### src/rtl/sdpram_bist_engine.sv
// Write/read/compare BIST engine for a simple dual-port wave RAM, single clock domain.
// Optional BIST_READ_ONLY_EN: mode 11 skips the fill and checks a preloaded down-count table.
module sdpram_bist_engine #(
    parameter int ADDR_WIDTH    = 14,
    parameter int DATA_WIDTH    = 8,
    parameter int RD_LATENCY    = 2,
    parameter int ERR_CNT_WIDTH = 3
) (
    input  logic                     wr_clk,
    input  logic                     tb_wr_rst,
    input  logic                     start,
    input  logic [1:0]               mode,
    output logic                     ram_wr_en,
    output logic [ADDR_WIDTH-1:0]    ram_wr_addr,
    output logic [DATA_WIDTH-1:0]    ram_wr_data,
    output logic [ADDR_WIDTH-1:0]    ram_rd_addr,
    output logic                     ram_rd_en,
    input  logic [DATA_WIDTH-1:0]    ram_rd_data,
    output logic                     busy,
    output logic                     done,
    output logic                     pass,
    output logic [ERR_CNT_WIDTH-1:0] err_cnt,
    output logic [ADDR_WIDTH-1:0]    first_err_addr
);

    typedef enum logic [2:0] {
        S_IDLE,
        S_WRITE,
        S_GAP,
        S_READ,
        S_DRAIN,
        S_DONE
    } state_t;

    localparam int                  LAST       = RD_LATENCY - 1;
    localparam logic [2:0]          DRAIN_LAST = 3'(RD_LATENCY - 1);
    localparam logic [ADDR_WIDTH:0] CNT_ONE    = {{ADDR_WIDTH{1'b0}}, 1'b1};

    function automatic logic [DATA_WIDTH-1:0] even_bits();
        logic [DATA_WIDTH-1:0] v;
        for (int i = 0; i < DATA_WIDTH; i++) v[i] = ((i % 2) == 0);
        return v;
    endfunction

    localparam logic [DATA_WIDTH-1:0] PAT_EVEN = even_bits();

    // Mode 11 always expects the down-count table, with or without the read-only build.
    function automatic logic [DATA_WIDTH-1:0] pattern(input logic [1:0]            m,
                                                      input logic [ADDR_WIDTH-1:0] a);
        logic [DATA_WIDTH-1:0] a_dw;
        logic [DATA_WIDTH-1:0] res;
        a_dw = DATA_WIDTH'(a);
        case (m)
            2'b01:   res = a_dw;
            2'b10:   res = a[0] ? ~PAT_EVEN : PAT_EVEN;
            default: res = {DATA_WIDTH{1'b1}} - a_dw;
        endcase
        return res;
    endfunction

    state_t                   state_q, state_d;
    logic [1:0]               mode_q, mode_d;
    logic [ADDR_WIDTH:0]      wr_cnt_q, wr_cnt_d;
    logic [ADDR_WIDTH:0]      rd_cnt_q, rd_cnt_d;
    logic [2:0]               drain_cnt_q, drain_cnt_d;
    logic [ERR_CNT_WIDTH-1:0] err_cnt_q, err_cnt_d;
    logic [ADDR_WIDTH-1:0]    first_err_q, first_err_d;
    logic                     pass_q, pass_d;
    logic                     pipe_vld_q  [RD_LATENCY];
    logic                     pipe_vld_d  [RD_LATENCY];
    logic [ADDR_WIDTH-1:0]    pipe_addr_q [RD_LATENCY];
    logic [ADDR_WIDTH-1:0]    pipe_addr_d [RD_LATENCY];
    logic [DATA_WIDTH-1:0]    pipe_exp_q  [RD_LATENCY];
    logic [DATA_WIDTH-1:0]    pipe_exp_d  [RD_LATENCY];
    logic                     mismatch;

    // A finished sweep leaves the counter at 2**AW; its last issued address was all-ones.
    always_comb begin
        ram_wr_addr = wr_cnt_q[ADDR_WIDTH] ? '1 : wr_cnt_q[ADDR_WIDTH-1:0];
        ram_rd_addr = rd_cnt_q[ADDR_WIDTH] ? '1 : rd_cnt_q[ADDR_WIDTH-1:0];
        ram_wr_data = ram_wr_en ? pattern(mode_q, ram_wr_addr) : '0;
        mismatch    = pipe_vld_q[LAST] && (ram_rd_data != pipe_exp_q[LAST]);
    end

    // NOTE: every signal written here gets a default first, so no path can infer a latch.
    always_comb begin
        state_d     = state_q;
        mode_d      = mode_q;
        wr_cnt_d    = wr_cnt_q;
        rd_cnt_d    = rd_cnt_q;
        drain_cnt_d = drain_cnt_q;
        err_cnt_d   = err_cnt_q;
        first_err_d = first_err_q;
        pass_d      = pass_q;
        ram_wr_en   = 1'b0;
        ram_rd_en   = 1'b0;
        done        = 1'b0;

        if (mismatch) begin
            if (err_cnt_q != '1) err_cnt_d = err_cnt_q + 1'b1;
            if (err_cnt_q == '0) first_err_d = pipe_addr_q[LAST];
        end

        case (state_q)
            S_IDLE: begin
                if (start) begin
                    mode_d      = mode;
                    wr_cnt_d    = '0;
                    rd_cnt_d    = '0;
                    err_cnt_d   = '0;
                    first_err_d = '0;
                    pass_d      = 1'b0;
                    state_d     = S_WRITE;
`ifdef BIST_READ_ONLY_EN
                    if (mode == 2'b11) state_d = S_READ;
`endif
                end
            end
            S_WRITE: begin
                ram_wr_en = 1'b1;
                wr_cnt_d  = wr_cnt_q + CNT_ONE;
                if (wr_cnt_d[ADDR_WIDTH]) state_d = S_GAP;
            end
            S_GAP: begin
                rd_cnt_d = '0;
                state_d  = S_READ;
            end
            S_READ: begin
                ram_rd_en = 1'b1;
                rd_cnt_d  = rd_cnt_q + CNT_ONE;
                if (rd_cnt_d[ADDR_WIDTH]) begin
                    drain_cnt_d = '0;
                    state_d     = S_DRAIN;
                end
            end
            S_DRAIN: begin
                drain_cnt_d = drain_cnt_q + 3'd1;
                if (drain_cnt_q == DRAIN_LAST) begin
                    // Includes the compare happening in this final drain cycle.
                    pass_d  = (err_cnt_d == '0);
                    state_d = S_DONE;
                end
            end
            S_DONE: begin
                done    = 1'b1;
                state_d = S_IDLE;
            end
            default: state_d = S_IDLE;
        endcase

        busy = (state_q != S_IDLE) && (state_q != S_DONE);

        pipe_vld_d  = pipe_vld_q;
        pipe_addr_d = pipe_addr_q;
        pipe_exp_d  = pipe_exp_q;
        for (int i = RD_LATENCY - 1; i > 0; i--) begin
            pipe_vld_d[i]  = pipe_vld_q[i-1];
            pipe_addr_d[i] = pipe_addr_q[i-1];
            pipe_exp_d[i]  = pipe_exp_q[i-1];
        end
        pipe_vld_d[0]  = ram_rd_en;
        pipe_addr_d[0] = ram_rd_addr;
        pipe_exp_d[0]  = pattern(mode_q, ram_rd_addr);
    end

    assign pass           = pass_q;
    assign err_cnt        = err_cnt_q;
    assign first_err_addr = first_err_q;

    // NOTE: state uses non-blocking assignments so every flop samples pre-edge values.
    always_ff @(posedge wr_clk or posedge tb_wr_rst) begin
        if (tb_wr_rst) begin
            state_q     <= S_IDLE;
            mode_q      <= '0;
            wr_cnt_q    <= '0;
            rd_cnt_q    <= '0;
            drain_cnt_q <= '0;
            err_cnt_q   <= '0;
            first_err_q <= '0;
            pass_q      <= 1'b0;
            // NOTE: the compare pipeline is reset (unlike a RAM) so no stale valid survives an abort.
            for (int i = 0; i < RD_LATENCY; i++) begin
                pipe_vld_q[i]  <= 1'b0;
                pipe_addr_q[i] <= '0;
                pipe_exp_q[i]  <= '0;
            end
        end else begin
            state_q     <= state_d;
            mode_q      <= mode_d;
            wr_cnt_q    <= wr_cnt_d;
            rd_cnt_q    <= rd_cnt_d;
            drain_cnt_q <= drain_cnt_d;
            err_cnt_q   <= err_cnt_d;
            first_err_q <= first_err_d;
            pass_q      <= pass_d;
            pipe_vld_q  <= pipe_vld_d;
            pipe_addr_q <= pipe_addr_d;
            pipe_exp_q  <= pipe_exp_d;
        end
    end

endmodule

### config.mk
export PLATFORM = asap7
export DESIGN_NAME = sdpram_bist_engine
export DESIGN_NICKNAME = d
export VERILOG_FILES = /design/src/rtl/sdpram_bist_engine.sv
export SDC_FILE = /design/constraint.sdc
export NUM_CORES = 1
export LEC_CHECK = 0
export BUFFER_PORTS_ARGS = -buffer_cell BUFx2_ASAP7_75t_R
export CORE_UTILIZATION = 45
export CORNER = TC
export DETAILED_ROUTE_END_ITERATION = 10
export PLACE_DENSITY = 0.62
export SETUP_SLACK_MARGIN = 40.0
export SYNTH_ARGS = -nofsm -noshare
export SYNTH_HDL_FRONTEND = slang
export SYNTH_SLANG_ARGS = --single-unit
### constraint.sdc
# times in ps, capacitances in fF
create_clock -name wr_clk -period 520 [get_ports wr_clk]
set_input_delay 52 -clock wr_clk [delete_from_list [all_inputs] [get_ports wr_clk]]
set_output_delay 52 -clock wr_clk [all_outputs]
set_load 0.5 [all_outputs]
Word-level counts from Yosys, hierarchy flattened
Cells that the tools add are included.
- add/subtract/negate cells: 6
- equal/unequal tests: 15
- muxes and demuxes: 31
- reductions and logical operators: 16
- operator list (kind ; number):
    $mux W14 ; 6
    $pmux W15 S3 ; 1
    $pmux W8 S2 ; 2
    $add A15 B1 Y15 const B ; 2
    $pmux W15 S2 ; 1
    $mux W3 ; 9
    $mux W8 ; 3
    $sub A8 B8 Y8 const A ; 2
    $mux W15 ; 1
    $pmux W3 S5 ; 1
    $logic_not A3 Y1 ; 3
    $ne A2 B2 Y1 const B ; 4
    $ne A8 B8 Y1 ; 1
    $reduce_and A2 Y1 ; 4
    $add A3 B1 Y3 const B ; 2
    $eq A3 B1 Y1 const B ; 2
    $eq A3 B2 Y1 const B ; 2
    $eq A3 B3 Y1 const B ; 2
    $ne A3 B3 Y1 const B ; 2
    $pmux W3 S2 ; 1
    $reduce_bool A2 Y1 ; 3
    $reduce_bool A3 Y1 ; 2
    $mux W1 ; 5
    $reduce_and A4 Y1 ; 1
    other kinds (5) ; 6
- bits in registers: 102
- input port bits: 13

Longest topological paths before layout
Gate-level depths: netlist (run 1).
- depth in word-level cells: 6
- gate-level depth with buffers: 7
- gate-level depth less buffers: 5

Worst setup path before layout (run 1)
Ideal clock, no wire load.
- kind: reg2reg
- start point: register rd_cnt_q[2]
- end point: register drain_cnt_q[0]
- setup time: 28.1 ps
- arrival: 276.1 ps
- path slack: 215.8 ps
- cell stages (with the launch flop): 8
- path buffers: 2
- clock period less this slack: 304.2 ps
- cell sequence: DFFASRHQNx1 > BUFx6f > OR4x1 > OR4x2 > OR3x1 > AO32x1 > BUFx6f > OAI21x1
- cells in the longest elaborated chain, start to end: 3
- RTL lines (what ; RTL line ; text):
    start: declaration ; 64 ; logic [ADDR_WIDTH:0] rd_cnt_q, rd_cnt_d;
    start signal: assignment ; 191 ; rd_cnt_q <= rd_cnt_d;
    $add A15 B1 Y15 ; 130 ; rd_cnt_d = rd_cnt_q + CNT_ONE;
    $ne A2 B2 Y1 (no line) ; -- ;
    $reduce_and A2 Y1 (no line) ; -- ;
    end signal: assignment ; 192 ; drain_cnt_q <= drain_cnt_d;
    end: declaration ; 65 ; logic [2:0] drain_cnt_q, drain_cnt_d;
No other way between the ends.
A chain may end at the register's enable or synchronous reset.

Worst setup path after layout (run 1)
- start point: register state_q[2]
- end point: output ram_wr_data[4]
- cells in the longest elaborated chain, start to end: 3
- RTL lines (what ; RTL line ; text):
    start: declaration ; 61 ; state_t state_q, state_d;
    start signal: assignment ; 188 ; state_q <= state_d;
    $eq A3 B1 Y1 ; 104 ; case (state_q)
    $mux W1 ; 104 ;
    $mux W8 ; 81 ; ram_wr_data = ram_wr_en ? pattern(mode_q, ram_wr_addr) : '0;
    end: declaration ; 15 ; output logic [DATA_WIDTH-1:0] ram_wr_data,
No other way between the ends.

==> results of run 1 <==
[worst min-delay path by stage]
| stage | to | depth (start not counted) | slack, ps |
|---|---|---|---|
| final | mode_q[1] | 3 | 19 |
| after global routing | mode_q[1] | 3 | 14 |
| after CTS | mode_q[1] | 3 | 17 |
| after detailed placement | pipe_addr_q[2] | 1 | 47 |
| after global placement | pipe_exp_q[0] | 1 | 47 |
| after floorplan | pipe_addr_q[0] | 1 | 47 |
[logic make-up (layout without fill, tap and decap cells)]
logic type / count (synthesis) / in the layout
flops: 102 / 102
xor+xnor: 29 / 29
simple gates: 152 / 152
compound gates: 93 / 93
buf+inv: 112 / 163
other cells: 1 / 102
[stage by stage]
stage               setup slack (ps)  area [um^2]  hold slack (ps)  util [%]  power [mW]
global route                    55.0         84.8             14.4      52.4       0.293
global placement                 161         83.2             46.8      51.5       0.169
finish                          72.7         84.8             19.2      52.4       0.283
CTS                             74.4         84.8             16.9      52.4       0.286
floorplan                        197         78.0             46.6         -       0.166
detailed placement               153         83.2             47.0      51.5       0.169
[tightest hold or removal path, stage by stage]
cell	delay (ps)
BUFx2	15
OR2x2	22
OA21x2	16
[registers in the layout, summed over array words and instances (netlist names)]
| name | flops |
|---|---|
| drain_cnt_q | 3 |
| err_cnt | 3 |
| first_err_addr | 14 |
| mode_q | 2 |
| pass | 1 |
| pipe_addr_d | 14 |
| pipe_addr_q | 14 |
| pipe_exp_d | 8 |
| pipe_exp_q | 8 |
| pipe_vld_d | 1 |
| pipe_vld_q | 1 |
| rd_cnt_q | 15 |
| state_q | 3 |
| wr_cnt_q | 15 |
[metal layers]
metal	vias up	wire [um]	share of wire [%]	GRT usage [%]
M5	0	53	4.3	2.92
M6	0	0	0	0
M4	64	73	6.0	1.92
M2	2599	458	37	14.9
M1	1774	-	-	-
M7	-	0	0	0
M3	188	636	52	15.0
[area by class of cell]
cell class | count | area, um^2 | area share (%)
Sequential cell | 102 | 38.7 | 45.6
Multi-Input combinational cell | 274 | 28.6 | 33.8
Timing Repair Buffer | 74 | 5.45 | 6.43
Tie cell | 102 | 4.46 | 5.26
Inverter | 73 | 3.25 | 3.83
Tap cell | 94 | 2.74 | 3.23
Clock buffer | 10 | 0.991 | 1.17
Clock inverter | 6 | 0.569 | 0.671
[power by group]
| group | switching [mW] | internal (mW) |
|---|---|---|
| logic | 0.0109 | 0.00292 |
| clock network | 0.0800 | 0.0398 |
| registers | 0.0000363 | 0.150 |
| total | 0.0910 | 0.192 |
[cell usage after synthesis, drive strengths merged (2+ instances only)]
cell,instances
XOR2,12
OR4,8
OAI21,15
NOR2,6
AND3,25
DFFASRHQN,102
AOI21,3
OA211,28
NAND3,2
BUF,39
AOI211,4
INV,73
XNOR2,17
OA21,9
AND4,6
OR2,11
NAND2,51
AO21,30
OR3,19
OR5,6
AO32,3
AND2,17
[cells in the final DEF (no fill, tap or decap), types with 6 or more instances in the layout]
cell         count
AND2x2          17
AND3x1          25
AND4x1           6
AO21x1          30
BUFx2           71
BUFx4            9
DFFASRHQNx1    102
INVx1           70
NAND2x1         51
NOR2x1           6
OA211x2         28
OA21x2           9
OAI21x1         15
OR2x2           11
OR3x1           19
OR4x1            7
OR5x1            6
TIEHIx1        102
XNOR2x2         17
XOR2x2          12
==> results.yml, run 1 <==
run_status:
  status: "complete, no violations"
timing:
  hold_viol: 0
  setup_viol: 0
  fmax_ghz: 2.24
  finalSetupTns_ps: 0
  worst_slew_pin_slew_ps: 271
  period_share_pct: 86.0
  relSlewSlack_pct: 15.3
  fin_crit_ps: 447
  rsz0062_at_grt: "false"
  fin_worst_skew_ps: 5.31
  slew_violations: 0
logic_synthesis:
  ys_types: 29
  synth_comb_area_leader: "simple AND/OR/NAND/NOR gates"
  avgSynthCellArea_um2: 0.150
  synth_compound_area_share_pct: 13.7
  synth_fa_ha_area_share_pct: 0
  ys.flop_type: "DFFASRHQNx1"
  seq_area_frac_synth_pct: 52.5
  netlist_instances: 489
  synth_xor_area_share_pct: 6.32
  synthSimpleGateAreaFrac_pct: 18.9
  synth-seq-cells: 102
  synth_top_area_share_pct: 52.5
  syn_area_um2: 73.6
  async_reset_ff_share_pct: 100
  yosysWarnings: 1
  synth.area.top_cells: "DFFASRHQNx1 (53%), NAND2x1 (6.1%), OA211x2 (4.4%), INVx1 (4.2%), XNOR2x2 (3.7%)"
  synth_top_cell_by_area: "DFFASRHQNx1"
drt:
  vias: 4625
  post_drt_wl_per_cell_um: 1.66
  drtIter0Drc: 132
  postRouteAntennaNets: 0
  routed_via_density: 6.29
  drcViolationCount: 0
  drt_pre_antenna_iters: 3
  wl_um: 1220
cts:
  root_buffer: "BUFx4"
  htree_levels: 3
  cts.clk_slew.worst_paths_ps: 30
  numCtsBuffers: 9
  cts_max_path_buffers: 2
  ctsResizeCount: 0
  clk_latency_ps: 67
  postCtsSetupRepairBufs: 0
  clock_sinks: 102
  cts_tree: "done"
  ctsHoldBuffers: 0
critical_path:
  reg2reg_slack_ps: 189
  worstPathRequired_ps: 468
  critPathMaxStageDelay_ps: 90
  critical_path.max_fanout: 20
  start_kind: "flip-flop"
  crit_arrival_ps: 395
  crit_family: "buffers and inverters"
  criticalPathCategory: "reg2out"
  cp.depth: 5
  cpMaxStageDelayCell: "DFFASRHQNx1"
  cp-startpoint: "state_q[2]"
  path_cells: "INVx2 -> OR3x1 -> INVx1 -> OA211x2 -> BUFx2"
  reg2reg_from: "state_q[2]"
  cp-end-kind: "output port"
  crit_path_end: "ram_wr_data[4]"
  critPathBufInv: 3
  r2r_cells: 5
  rr_endpoint: "wr_cnt_q[9]"
finish:
  drive_gt1_share_pct: 29.3
  diodes: 0
  nets: 649
  area_delta_synth_final_pct: 15.2
  final_cells: 735
  nFillCells: 891
placement:
  gp_congestion: 0.516
  placed_cells: 719
  dp_hpwl_um: 899
  portBuffers: 70
global_route:
  grt_max_degree: 83
  first_global_vias: 4374
  track_usage_pct: 7.12
  grt-ovfl-total: 0
  grt_pass1_wl_um: 1990
hold_path:
  worst_hold_startpoint: "mode[1]"
  hold_path.class: "in2reg"
flow_run:
  drv_cap: 0
floorplanning:
  die_h_um: 14.8
  boundaryPins: 71
  start_util_pct: 45.5
  die_x_um: 14.8
  placementRows: 47
  dieArea_um2: 219
  core_um2: 162
power:
  ir_worst_vdd_mv: 1.24
  p_leak_nw: 68.6
  power.density_nw_per_um2: 3340
No activity file was read; power rests on OpenSTA's default activity.
==> inputs of run 2 (changes only) <==
--- a/config.mk
+++ b/config.mk
@@ -10,6 +10,7 @@
 export CORNER = TC
 export DETAILED_ROUTE_END_ITERATION = 10
 export PLACE_DENSITY = 0.62
+export REMOVE_ABC_BUFFERS = 1
 export SETUP_SLACK_MARGIN = 40.0
 export SYNTH_ARGS = -nofsm -noshare
 export SYNTH_HDL_FRONTEND = slang
==> results.yml, run 2 (synthesis gave the netlist of run 1 again) <==
run_status:
  status: "complete, no violations"
timing:
  relSlewSlack_pct: 27.0
  setup_ws_ps: 77.0
  finalSetupTns_ps: 0
  setup_viol: 0
  fin_crit_ps: 443
  slew_violations: 0
  fmax_ghz: 2.26
  hold_viol: 0
  rsz0062_at_grt: "false"
  worst_slew_pin_slew_ps: 234
  fin_worst_skew_ps: 5.91
  period_share_pct: 85.2
critical_path:
  cp-end-kind: "output port"
  cpMaxStageDelayCell: "DFFASRHQNx1"
  critical_path.max_fanout: 20
  reg2reg_slack_ps: 190
  crit_family: "buffers and inverters"
  worstPathRequired_ps: 468
  cp.depth: 5
  start_kind: "flip-flop"
  crit_path_end: "ram_wr_data[6]"
  reg2reg_from: "state_q[0]"
  rr_endpoint: "wr_cnt_q[11]"
  criticalPathCategory: "reg2out"
  critPathBufInv: 3
  path_cells: "INVx2 -> OR3x1 -> INVx1 -> OA211x2 -> BUFx2"
  r2r_cells: 5
  critPathMaxStageDelay_ps: 90
  cp-startpoint: "state_q[2]"
  crit_arrival_ps: 391
finish:
  nets: 649
  area_delta_synth_final_pct: 15.6
  drive_gt1_share_pct: 29.3
  diodes: 0
  layout_common_cells: "DFFASRHQNx1 (102), TIEHIx1 (102), INVx1 (70), BUFx2 (70), NAND2x1 (51)"
  reg_top3: "rd_cnt_q: 15 flops, wr_cnt_q: 15 flops"
power:
  power.density_nw_per_um2: 3480
  p_leak_nw: 69.1
  ir_worst_vdd_mv: 1.18
floorplanning:
  core_um2: 162
  dieArea_um2: 219
  boundaryPins: 71
  start_util_pct: 45.5
  placementRows: 47
  die_h_um: 14.8
  die_x_um: 14.8
global_route:
  grt-ovfl-total: 0
  track_usage_pct: 7.11
  grt_max_degree: 77
  first_global_vias: 4291
  grt_pass1_wl_um: 1980
drt:
  drtIter0Drc: 131
  vias: 4577
  postRouteAntennaNets: 0
  wl_um: 1210
  routed_via_density: 6.23
  drt_pre_antenna_iters: 4
  post_drt_wl_per_cell_um: 1.64
  drcViolationCount: 0
cts:
  cts.clk_slew.worst_paths_ps: 30
  clk_latency_ps: 67
  postCtsSetupRepairBufs: 0
  numCtsBuffers: 9
  htree_levels: 3
  cts_tree: "done"
  ctsHoldBuffers: 0
  root_buffer: "BUFx4"
  clock_sinks: 102
  cts_max_path_buffers: 2
  ctsResizeCount: 0
flow_run:
  drv_cap: 0
placement:
  gp_congestion: 0.523
  dp_slack_ps: 154
  portBuffers: 70
  dp_hpwl_um: 902
hold_path:
  hold_path.class: "in2reg"
-- run 2: cell count changes in the layout (fill, tap and decap cells not counted), sizes merged --
cell | previous run | this run
INV | 79 | 78
BUF | 84 | 85
-- run 2: through the flow --
stage	cells	total power, mW	util [%]	hold WS, ps	area, um^2
2_1_floorplan	551	0.166	-	46.6	75.0
3_3_place_gp	719	0.169	51.5	46.6	83.2
3_5_place_dp	719	0.169	51.5	46.9	83.2
4_1_cts	735	0.299	52.6	16.1	85.0
5_1_grt	735	0.307	52.6	13.1	85.0
6_report	735	0.296	52.6	19.2	85.0
-- run 2: tightest hold or removal path: cells and delay by family --
| family | cells | cell delay [ps] |
|---|---|---|
| and+or+nand+nor | 1 | 22 |
| AOI/OAI and AO/OA | 1 | 16 |
| buffers and inverters | 1 | 15 |
-- run 2: layer usage --
layer | vias up | global-route usage (%) | routed length, um
M1 | 1774 | - | -
M2 | 2576 | 15.5 | 460
M3 | 169 | 14.7 | 630
M4 | 58 | 1.88 | 71
M5 | 0 | 2.71 | 47
M6 | 0 | 0 | 0
M7 | - | 0 | 0
-- run 2: power breakdown --
group          internal, mW  switching (mW)
Sequential            0.150       0.0000375
Combinational       0.00292          0.0109
Clock                0.0530          0.0793
-- run 2: worst min path at each step --
stage          cells after the start  slack [ps]              to      startpoint
2_1_floorplan                      1          47  pipe_addr_q[0]  pipe_addr_d[0]
3_5_place_dp                       1          47  pipe_addr_q[2]  pipe_addr_d[2]
6_report                           3          19       mode_q[0]         mode[0]
4_1_cts                            3          16       mode_q[0]         mode[0]
5_1_grt                            3          13       mode_q[0]         mode[0]
3_3_place_gp                       1          47  pipe_addr_q[9]  pipe_addr_d[9]
-- run 2: cell type report --
cell class	instances	area, um^2
sequential	102	38.7
timing repair buffer	74	5.45
multi-input combinational	274	28.6
tie	102	4.46
fill	875	76.7
tap	94	2.74
inverter	73	3.25
clock inverter	5	0.481
clock buffer	11	1.33
